$ cat config.mk
export PLATFORM = asap7
export DESIGN_NAME = clock_timekeeper
export DESIGN_NICKNAME = d
export VERILOG_FILES = /design/src/rtl/clock_timekeeper.sv
export SDC_FILE = /design/constraint.sdc
export NUM_CORES = 1
export LEC_CHECK = 0
export ABC_AREA = 1
export BUFFER_PORTS_ARGS = -buffer_cell BUFx2_ASAP7_75t_R
export CAP_MARGIN = 5
export CORE_MARGIN = 1
export CORE_UTILIZATION = 50
export CORNER = WC
export DETAILED_ROUTE_END_ITERATION = 16
export PLACE_DENSITY = 0.77
export REMOVE_ABC_BUFFERS = 1
export SLEW_MARGIN = 10
export SYNTH_ARGS = -nofsm -noshare
export SYNTH_HDL_FRONTEND = slang
export SYNTH_SLANG_ARGS = --single-unit
$ cat constraint.sdc
# times in ps, capacitances in fF
create_clock -name i_Clock -period 660 [get_ports i_Clock]
set_clock_uncertainty 20 [all_clocks]
set_input_delay 66 -clock i_Clock [delete_from_list [all_inputs] [get_ports i_Clock]]
set_output_delay 66 -clock i_Clock [all_outputs]
set_load 2 [all_outputs]
$ cat src/rtl/clock_timekeeper.sv
// clock_timekeeper: time-of-day counter with Set/Up/Down time setting, hold-to-repeat,
// set-mode timeout and 12/24-hour BCD display outputs.
module clock_timekeeper #(
  parameter bit HOUR_MODE_24 = 1'b1,
  parameter int REPEAT_DELAY = 4,
  parameter int SET_TIMEOUT  = 30
) (
  input  logic       i_Clock,
  input  logic       i_Reset_n,
  input  logic       i_Tick_1Hz,
  input  logic       i_Tick_Repeat,
  input  logic       i_Set,
  input  logic       i_Up_Held,
  input  logic       i_Down_Held,
  output logic [3:0] o_Units_Sec,
  output logic [2:0] o_Tens_Sec,
  output logic [3:0] o_Units_Min,
  output logic [2:0] o_Tens_Min,
  output logic [3:0] o_Units_Hour,
  output logic [1:0] o_Tens_Hour,
  output logic       o_PM,
  output logic       o_Setting,
  output logic [1:0] o_Blink_Field
);
  localparam int HW = $clog2(REPEAT_DELAY + 1);
  localparam int TW = $clog2(SET_TIMEOUT + 1);
  typedef enum logic [1:0] {RUN, SET_HOUR, SET_MIN} state_t;
  state_t          state_q, state_d;
  logic [4:0]      hour_q, hour_d, hm, hdisp;
  logic [3:0]      sec_u_q, sec_u_d, min_u_q, min_u_d, hour_u_q, hour_u_d;
  logic [2:0]      sec_t_q, sec_t_d, min_t_q, min_t_d;
  logic [1:0]      hour_t_q, hour_t_d, blink_q, blink_d;
  logic            pm_q, pm_d, up_q, dn_q;
  logic [HW-1:0]   hold_q, hold_d;
  logic [TW-1:0]   to_q, to_d;
  logic            one_up, one_dn, sustained, press, rep, step, run_tick, sec_wrap, min_wrap;
  assign one_up    = i_Up_Held & ~i_Down_Held;
  assign one_dn    = i_Down_Held & ~i_Up_Held;
  assign sustained = (one_up & up_q) | (one_dn & dn_q);
  assign press     = (one_up & ~up_q) | (one_dn & ~dn_q);
  assign rep       = sustained & i_Tick_Repeat & (hold_q == HW'(REPEAT_DELAY));
  assign step      = (press | rep) & (state_q != RUN) & ~i_Set;
  assign run_tick  = i_Tick_1Hz & (state_q == RUN);
  assign sec_wrap  = (sec_u_q == 4'd9) & (sec_t_q == 3'd5);
  assign min_wrap  = (min_u_q == 4'd9) & (min_t_q == 3'd5);
  always_comb begin
    sec_u_d = sec_u_q;
    sec_t_d = sec_t_q;
    min_u_d = min_u_q;
    min_t_d = min_t_q;
    hour_d  = hour_q;
    if (run_tick) begin
      sec_u_d = sec_u_q == 4'd9 ? 4'd0 : sec_u_q + 4'd1;
      sec_t_d = sec_u_q != 4'd9 ? sec_t_q : sec_t_q == 3'd5 ? 3'd0 : sec_t_q + 3'd1;
      if (sec_wrap) begin
        min_u_d = min_u_q == 4'd9 ? 4'd0 : min_u_q + 4'd1;
        min_t_d = min_u_q != 4'd9 ? min_t_q : min_t_q == 3'd5 ? 3'd0 : min_t_q + 3'd1;
        if (min_wrap) hour_d = hour_q == 5'd23 ? 5'd0 : hour_q + 5'd1;
      end
    end
    if (step && state_q == SET_HOUR)
      hour_d = one_up ? (hour_q == 5'd23 ? 5'd0 : hour_q + 5'd1)
                      : (hour_q == 5'd0 ? 5'd23 : hour_q - 5'd1);
    if (step && state_q == SET_MIN) begin
      min_u_d = one_up ? (min_u_q == 4'd9 ? 4'd0 : min_u_q + 4'd1)
                       : (min_u_q == 4'd0 ? 4'd9 : min_u_q - 4'd1);
      min_t_d = one_up ? (min_u_q != 4'd9 ? min_t_q : min_t_q == 3'd5 ? 3'd0 : min_t_q + 3'd1)
                       : (min_u_q != 4'd0 ? min_t_q : min_t_q == 3'd0 ? 3'd5 : min_t_q - 3'd1);
    end
    if (i_Set && state_q == SET_MIN) begin
      sec_u_d = 4'd0;
      sec_t_d = 3'd0;
    end
  end
  // Set beats a coincident step or timeout; a step beats a coincident 1 Hz tick.
  always_comb begin
    state_d = state_q;
    to_d    = to_q;
    hold_d  = !sustained ? '0 : (i_Tick_Repeat && hold_q != HW'(REPEAT_DELAY)) ? hold_q + 1'b1 : hold_q;
    if (i_Set) begin
      state_d = state_q == RUN ? SET_HOUR : state_q == SET_HOUR ? SET_MIN : RUN;
      to_d    = '0;
    end else if (state_q == RUN || step) begin
      to_d = '0;
    end else if (i_Tick_1Hz) begin
      state_d = to_q == TW'(SET_TIMEOUT - 1) ? RUN : state_q;
      to_d    = to_q == TW'(SET_TIMEOUT - 1) ? '0 : to_q + 1'b1;
    end
    blink_d = {state_d == SET_HOUR, state_d == SET_MIN};
  end
  always_comb begin
    hm       = hour_d >= 5'd12 ? hour_d - 5'd12 : hour_d;
    hdisp    = HOUR_MODE_24 ? hour_d : (hm == 5'd0 ? 5'd12 : hm);
    hour_t_d = hdisp >= 5'd20 ? 2'd2 : hdisp >= 5'd10 ? 2'd1 : 2'd0;
    hour_u_d = 4'(hdisp - 5'd10 * 5'(hour_t_d));
    pm_d     = !HOUR_MODE_24 && hour_d >= 5'd12;
  end
  always_ff @(posedge i_Clock or negedge i_Reset_n) begin
    if (!i_Reset_n) begin
      state_q  <= RUN;
      hour_q   <= '0;
      sec_u_q  <= '0;
      sec_t_q  <= '0;
      min_u_q  <= '0;
      min_t_q  <= '0;
      hour_u_q <= HOUR_MODE_24 ? 4'd0 : 4'd2;
      hour_t_q <= HOUR_MODE_24 ? 2'd0 : 2'd1;
      pm_q     <= 1'b0;
      blink_q  <= 2'b00;
      hold_q   <= '0;
      to_q     <= '0;
      up_q     <= 1'b0;
      dn_q     <= 1'b0;
    end else begin
      state_q  <= state_d;
      hour_q   <= hour_d;
      sec_u_q  <= sec_u_d;
      sec_t_q  <= sec_t_d;
      min_u_q  <= min_u_d;
      min_t_q  <= min_t_d;
      hour_u_q <= hour_u_d;
      hour_t_q <= hour_t_d;
      pm_q     <= pm_d;
      blink_q  <= blink_d;
      hold_q   <= hold_d;
      to_q     <= to_d;
      up_q     <= i_Up_Held;
      dn_q     <= i_Down_Held;
    end
  end
  assign o_Units_Sec   = sec_u_q;
  assign o_Tens_Sec    = sec_t_q;
  assign o_Units_Min   = min_u_q;
  assign o_Tens_Min    = min_t_q;
  assign o_Units_Hour  = hour_u_q;
  assign o_Tens_Hour   = hour_t_q;
  assign o_PM          = pm_q;
  assign o_Setting     = |blink_q;
  assign o_Blink_Field = blink_q;
endmodule

==> results.toml, run 1 <==
[critical_path]
critPathRequiredTime_ps = 695
rr_worst_depth = 11
crit_path_cell_trace = "NOR2x1 -> NAND2x2 -> NOR2x2 -> NAND2x1 -> NOR2x1 -> XOR2x2 -> OAI21x1 -> NAND2x2 -> NAND2x2 -> AOI21x1 -> XOR2x2"
cp-start-kind = "register"
rr_endpoint = "o_Units_Hour[2]"
regToRegSetupSlack_ps = 84
r2r-start = "o_Units_Min[3]"
cp-startpoint = "o_Units_Min[3]"
worst_setup_path_end_kind = "register"
cpLargestDelayFamily = "simple AND/OR/NAND/NOR gates"
cpPeakStageDelay_ps = 128
path_class = "register to register"
cp_common_cell = "NAND2x2"
crit_buf_inv = 0
critical-path-slowest-cell = "DFFASRHQNx1"
worstPathMaxFanout = 7
worstPathArrival_ps = 611

[die]
die_x_um = 11.1
die-area_sq_um = 123
fp.dieH_um = 11.1
core_sq_um = 80.8
fp-row-count = 33
io_pins = 31
initial_core_util = 0.514

[timing]
drv_slew = 0
fin_crit_sh = 0.873
layout_min_cycle_time_ps = 576
setup_violations = 0
setup_slack_ps = 84.1
fmax_mhz = 1740
setup_tns_ps = 0
relSlewSlack = 0.192
hold_viol = 0
worstMarginPinSlew_ps = 259
rsz0062_at_grt = "false"

[placed_design]
place_congestion = 0.533
place_inst = 439
io_buffers = 29
pre_cts_slack_ps = 92.2
hpwl_um = 514

[finish]
areaGrowthSynthToFinish_pct = 13.9
num_antenna_cells = 0
utilization = 0.585
drive_gt1_frac = 0.285
fin_cells = 449
final_nets = 389

[synth]
synth_top_area_share = 0.347
ys.flop_type = "DFFASRHQNx1"
syn_inst = 314
yosysWarnings = 1
ys_ff_latch = 38
synthTopCellsByArea = "DFFASRHQNx1 35%, NAND2x1 6.5%, INVx1 5.9%, NOR2x1 5.3%, NAND3x1 4.6%"
synth_area_sq_um = 41.5
async_reset_ff_frac = 1.00
synth_top_cell_by_area = "DFFASRHQNx1"
yosysSeqAreaShare = 0.347
syn_avg_cell_area_sq_um = 0.132
synth_cell_types = 39

[pwr]
leakage_nw = 429
peakVddDrop_mv = 1.69
power_density_nw_per_um2 = 6340
total_power_mw = 0.300

[clock_network]
cts_buffer_depth = 2
path_clk_slew_ps = 57
clkSinkCount = 38
cts_made_buffers = 5
clockRootBuffer = "BUFx2"
cts_tree = "built"
h-tree-depth = 2
clock_latency_ps = 81

[grt]
overflow = 0
grt_use_total = 0.0672
grt_pass1_vias = 2592
grt_max_degree = 39
grt_pass1_wl_um = 1110

[worst_hold_path]
holdCritStartpoint = "i_Set"
hold_depth = 3
hold_path_class = "input port to register"
whs_endpoint = "state_q[1]"

[drt]
drc_errors = 0
ant_nets = 0
drt_iter0_markers = 41
post_drt_wl_per_cell_um = 1.41
viasPerCell = 5.92
dr.pass1.iters = 3
drt_wl_total_um = 631
vias = 2656

[status]
run_status = "completed"

[run]
maxCapViolCount = 0
==> through the flow <==
stage	area, sq um	hold WS, ps
after floorplan	42.3	17.8
after global placement	46.3	78.5
after detailed placement	46.3	79.1
after CTS	47.3	4.32
after global routing	47.3	1.37
final	47.3	6.32
==> repair_timing <==
item	CTS	global route
hold buffers	2	0
gates resized for setup	0	0
setup buffers	0	0
endpoints found under the hold margin	2	0
==> final cells by class <==
type | instances | area, sq um
clock buffers | 7 | 0.773
clock inverters | 1 | 0.0729
fillers | 438 | 33.5
inverters | 67 | 3.34
multi-input cells | 200 | 22.8
flip-flops and latches | 38 | 14.4
well taps | 66 | 1.92
tie cells | 39 | 1.71
repair buffers | 31 | 2.26
==> sequential cells by signal (all words and copies together), names as in the netlist <==
register / count
state_q: 2
o_Blink_Field: 2
o_Tens_Hour: 2
o_Tens_Min: 3
o_Tens_Sec: 3
hold_q: 3
up_q: 1
dn_q: 1
o_Units_Sec: 4
o_Units_Hour: 4
o_Units_Min: 4
to_q: 5
hour_q: 4
==> per-layer routing <==
| layer | track usage | vias to the layer above | wire (um) |
|---|---|---|---|
| M1 | - | 1071 | - |
| M2 | 0.148 | 1468 | 247 |
| M3 | 0.143 | 98 | 326 |
| M4 | 0.0167 | 19 | 41 |
| M5 | 0.0176 | 0 | 15 |
| M6 | 0 | 0 | 0 |
| M7 | 0 | - | 0 |
==> report_power, final <==
group          total [mW]  internal, mW  switching, mW
clock network      0.0349        0.0166         0.0183
registers          0.0967        0.0730         0.0236
logic               0.168        0.0737         0.0941
total               0.300         0.163          0.136
==> cells by family after synthesis <==
logic type      count (synthesis)  synth area share
simple gates                  133             0.355
buf+inv                        74             0.102
compound gates                 56             0.151
flops                          38             0.347
xor+xnor                       11            0.0432
other cells                     2           0.00211
==> worst max-delay path by stage <==
stage                                 end  depth (start not counted)
final                     o_Units_Hour[2]                         11
after global routing      o_Units_Hour[2]                         11
after CTS                 o_Units_Hour[2]                         11
after detailed placement  o_Units_Hour[2]                         11
after floorplan           o_Units_Hour[2]                         11
after global placement    o_Units_Hour[2]                         10
==> cell usage after synthesis, types with 3 or more instances <==
cell,number
NOR2x2,8
NOR2x1,25
NAND2x1,31
OR3x1,5
OR2x2,3
AOI21x1,10
NOR3x1,7
OAI21x1,16
AND3x1,14
BUFx2,5
NAND3x1,12
AO21x1,11
OA21x2,9
DFFASRHQNx1,38
INVx1,56
XOR2x2,8
AND2x2,11
NAND2x2,9
INVx3,3
INVx2,5
==> worst reg2reg max path: stages (launching register included) <==
cell	delay (ps)
DFFASRHQNx1	128
NOR2x1	48
NAND2x2	37
NOR2x2	29
NAND2x1	25
NOR2x1	21
XOR2x2	47
OAI21x1	59
NAND2x2	30
NAND2x2	34
AOI21x1	21
XOR2x2	53
==> layout by cell type, fill, tap and decap left out, types with 3 or more instances in the layout <==
cell,count
INVx3,4
AOI21x1,10
NOR3x1,7
OR2x2,3
NOR2x1,25
OR3x1,5
OAI21x1,16
NAND3x1,12
AO21x1,11
NAND2x1,31
BUFx2,36
INVx2,5
DFFASRHQNx1,38
AND2x2,11
INVx1,56
XOR2x2,8
OA21x2,9
NAND2x2,9
TIEHIx1,38
AND3x1,14
NOR2x2,8
Note: power is estimated with default switching activity, not from simulation.
==> run 2: changes to the inputs <==
Settings changed: CTS_CLUSTER_DIAMETER from default to 5, REMOVE_ABC_BUFFERS 1 to default, SLEW_MARGIN 10 to 25.
==> results.toml, run 2 (synthesis gave the netlist of run 1 again) <==
[status]
run_status = "completed"

[clock_network]
path_clk_slew_ps = 57
cts_buffer_depth = 2
h-tree-depth = 2
cts_made_buffers = 5
cts_setup_buffers = 0
clockRootBuffer = "BUFx2"
cts_hold_buf = 5
ctsResizeCount = 0
clkSinkCount = 38
clock_latency_ps = 81
cts_tree = "built"

[critical_path]
cpPeakStageDelay_ps = 127
cp-start-kind = "register"
path_class = "register to register"
r2r-start = "o_Units_Min[3]"
critical-path-slowest-cell = "DFFASRHQNx1"
crit_path_cell_trace = "NOR2x1 -> NAND2x2 -> NOR2x2 -> NAND2x1 -> NOR2x1 -> XOR2x2 -> OAI21x1 -> NAND3x1 -> AOI21x1 -> XOR2x2"
worstPathMaxFanout = 7
worstPathArrival_ps = 611
cp-startpoint = "o_Units_Min[3]"
worst_setup_path_end_kind = "register"
critPathRequiredTime_ps = 696

[run]
maxCapViolCount = 0

[grt]
grt_max_degree = 18
grt_pass1_vias = 2578
grt_pass1_wl_um = 1130
overflow = 0
grt_use_total = 0.0688

[die]
die_x_um = 11.1
fp-row-count = 33
core_sq_um = 80.8
initial_core_util = 0.514
fp.dieH_um = 11.1
die-area_sq_um = 123
io_pins = 31

[placed_design]
hpwl_um = 514
pre_cts_slack_ps = 93.6
io_buffers = 29
place_congestion = 0.539

[worst_hold_path]
hold_path_class = "input port to register"
holdCritStartpoint = "i_Up_Held"

[drt]
vias = 2657
drt_wl_total_um = 631
viasPerCell = 5.87
dr.pass1.iters = 2
post_drt_wl_per_cell_um = 1.39
drc_errors = 0
ant_nets = 0
drt_iter0_markers = 46

[timing]
setup_violations = 0
whs_ps = 6.94
drv_slew = 0
layout_min_cycle_time_ps = 576
hold_viol = 0
fin_crit_sh = 0.872
worstMarginPinSlew_ps = 123
rsz0062_at_grt = "false"
setup_slack_ps = 84.5
setup_tns_ps = 0
relSlewSlack = 0.616
fmax_mhz = 1740

[finish]
utilization = 0.588
num_antenna_cells = 0
final_nets = 393
areaGrowthSynthToFinish_pct = 14.5
top_register = "to_q"
fillers = 456
layout_common_cells = "56 x INVx1, 40 x BUFx2, 38 x DFFASRHQNx1, 38 x TIEHIx1, 31 x NAND2x1"
largest_reg_flops = 5
drive_gt1_frac = 0.292
final_common_cell = "INVx1"

[pwr]
leakage_nw = 432
power_density_nw_per_um2 = 6300
peakVddDrop_mv = 2.03
total_power_mw = 0.299
==> run 2: cell types whose count changed in the layout (fill, tap and decap cells not counted), sizes merged <==
cell,change
BUF,+4
==> run 2: where the power goes <==
part	total [mW]	internal [mW]	switching, mW
logic	0.169	0.0740	0.0944
registers	0.0967	0.0730	0.0236
clock network	0.0340	0.0157	0.0183
total	0.299	0.163	0.136
==> run 2: through the flow <==
| step | cell area [sq um] | std cells |
|---|---|---|
| global route | 47.6 | 453 |
| floorplan | 43.1 | 351 |
| global placement | 46.4 | 440 |
| finish | 47.6 | 453 |
| CTS | 47.6 | 453 |
| detailed placement | 46.4 | 440 |
==> run 2: path summary, 6_finish.rpt <==
check	slack, ps	to	depth (start not counted)
max in group asynchronous	479	o_Units_Min[2]	4
min in group asynchronous	9	o_Units_Hour[2]	3
worst max register to register	84	o_Units_Hour[2]	10
worst max-delay path	84	o_Units_Hour[2]	10
worst min-delay path	7	up_q	2
worst min register to register	83	to_q[2]	2
==> run 2: final cells by class <==
cell class | instances | area (sq um) | area share
clock buffer | 7 | 0.744 | 0.0156
tie | 39 | 1.71 | 0.0359
inverter | 67 | 3.34 | 0.0702
multi-input combinational | 200 | 22.8 | 0.479
sequential | 38 | 14.4 | 0.303
timing repair buffer | 35 | 2.55 | 0.0536
clock inverter | 1 | 0.0875 | 0.00184
tap | 66 | 1.92 | 0.0405
==> run 2: worst max-delay path: cells and delay by family (launching register included) <==
kind | cells | cell delay (ps)
compound gates | 2 | 72
xor+xnor | 2 | 108
flops | 1 | 127
simple gates | 6 | 222
==> run 2: per-layer routing <==
metal  vias up  GRT usage  routed length, um
M1        1080          -                  -
M2        1458      0.150                238
M3         100      0.146                327
M4          19     0.0219                 47
M5           0     0.0166                 17
M6           0          0                  0
M7           -          0                  0
==> run 3: changes to the inputs <==
Settings changed: PLACE_DENSITY 0.77 to 0.71.
==> results.toml, run 3 (synthesis gave the netlist of run 1 again) <==
[critical_path]
path_class = "register to register"
critPathRequiredTime_ps = 690
worstPathArrival_ps = 603
cp-start-kind = "register"
rr_worst_depth = 10
r2r-start = "o_Units_Min[3]"
rr_endpoint = "o_Units_Hour[2]"
worst_setup_path_end_kind = "register"
worstPathMaxFanout = 7
regToRegSetupSlack_ps = 87

[finish]
final_common_cell = "INVx1"
areaGrowthSynthToFinish_pct = 13.7
top_register = "to_q"
final_nets = 392
drive_gt1_frac = 0.286
utilization = 0.584
num_antenna_cells = 0
largest_reg_flops = 5
layout_common_cells = "56 x INVx1, 39 x BUFx2, 38 x DFFASRHQNx1, 38 x TIEHIx1, 31 x NAND2x1"

[drt]
drt_iter0_markers = 35
viasPerCell = 5.86
drc_errors = 0
vias = 2635
drt_wl_total_um = 632
ant_nets = 0
dr.pass1.iters = 2
post_drt_wl_per_cell_um = 1.40

[clock_network]
h-tree-depth = 2
cts_tree = "built"
path_clk_slew_ps = 52
cts_made_buffers = 5
clockRootBuffer = "BUFx2"
clock_latency_ps = 78
cts_buffer_depth = 2
clkSinkCount = 38
cts_setup_buffers = 0

[pwr]
net-switching-power_mw = 0.134
power_density_nw_per_um2 = 6180
leakage_nw = 426
internal_power_mw = 0.157
p_clk_frac = 0.090
power.share.switching = 0.460
power_frac_comb = 0.578
p_seq_frac = 0.332
peakVddDrop_mv = 1.98

[worst_hold_path]
holdCritStartpoint = "i_Set"
hold_depth = 3
hold_path_class = "input port to register"
whs_endpoint = "state_q[1]"

[timing]
rsz0062_at_grt = "false"
fin_crit_sh = 0.868
relSlewSlack = 0.524
layout_min_cycle_time_ps = 573
worstMarginPinSlew_ps = 152
setup_violations = 0
hold_viol = 0
setup_tns_ps = 0
fmax_mhz = 1740
whs_ps = 7.60
drv_slew = 0

[grt]
grt_use_total = 0.0674
overflow = 0
grt_pass1_wl_um = 1110
grt_max_degree = 24
grt_pass1_vias = 2539
use_m4 = 0.0183
gr-usage-m2 = 0.149
gr-max-usage-layer = "M2"
use_m3 = 0.142

[die]
die_x_um = 11.1
core_sq_um = 80.8
fp-row-count = 33
fp.dieH_um = 11.1
initial_core_util = 0.514
io_pins = 31
die-area_sq_um = 123

[run]
maxCapViolCount = 0

[placed_design]
io_buffers = 29
place_congestion = 0.566
hpwl_um = 524

[status]
run_status = "completed"
## run 3: changes by cell type in the layout (fill, tap and decap cells not counted), sizes merged
cell  previous run  this run
BUF             42        40
INV             68        67
## run 3: cell type report
| cell class | instances | area (sq um) |
|---|---|---|
| tap | 66 | 1.92 |
| timing repair buffer | 34 | 2.48 |
| tie | 39 | 1.71 |
| inverter | 67 | 3.34 |
| multi-input combinational | 200 | 22.8 |
| clock buffer | 6 | 0.539 |
| sequential | 38 | 14.4 |
| fill | 491 | 33.6 |
## run 3: layer usage
| metal | wire length [um] | share of wire |
|---|---|---|
| M3 | 323 | 0.51 |
| M7 | 0 | 0 |
| M4 | 40 | 0.063 |
| M5 | 18 | 0.028 |
| M6 | 0 | 0 |
| M2 | 249 | 0.39 |
## run 3: worst max path at each step
stage                    from               to
3_3_place_gp       state_q[0]  o_Units_Hour[2]
6_report       o_Units_Min[3]  o_Units_Hour[2]
2_1_floorplan  o_Units_Min[3]  o_Units_Hour[2]
4_1_cts        o_Units_Min[3]  o_Units_Hour[2]
5_1_grt        o_Units_Min[0]  o_Units_Hour[2]
3_5_place_dp   o_Units_Min[3]  o_Units_Hour[2]
## run 3: what timing repair did
action,in CTS,in global routing
gates resized for setup,0,0
hold endpoints to repair,17,0
hold buffers,4,0
## run 3: power by group through the flow
stage | clock network [mW] | logic (mW) | registers, mW
floorplan | 0 | 0.146 | 0.0943
global placement | 0 | 0.168 | 0.0982
detailed placement | 0 | 0.169 | 0.0985
CTS | 0.0269 | 0.170 | 0.0971
global route | 0.0283 | 0.178 | 0.0987
finish | 0.0263 | 0.168 | 0.0969
## run 3: through the flow
step	power, mW	instances	area (sq um)	worst slack, ps
after CTS	0.294	450	47.2	85.2
after detailed placement	0.268	440	46.4	94.5
final	0.292	450	47.2	86.9
after global routing	0.305	450	47.2	67.2
after global placement	0.266	440	46.4	103
after floorplan	0.240	351	43.1	123
## run 3: critical path, stage by stage (launching register included)
cell and delay, ps:
DFFASRHQNx1 127, NOR2x1 48, NAND2x2 36, NOR2x2 29, NAND2x1 25, NOR2x1 20
XOR2x2 55, OAI21x1 43, NAND3x1 63, AOI21x1 28, XOR2x2 52
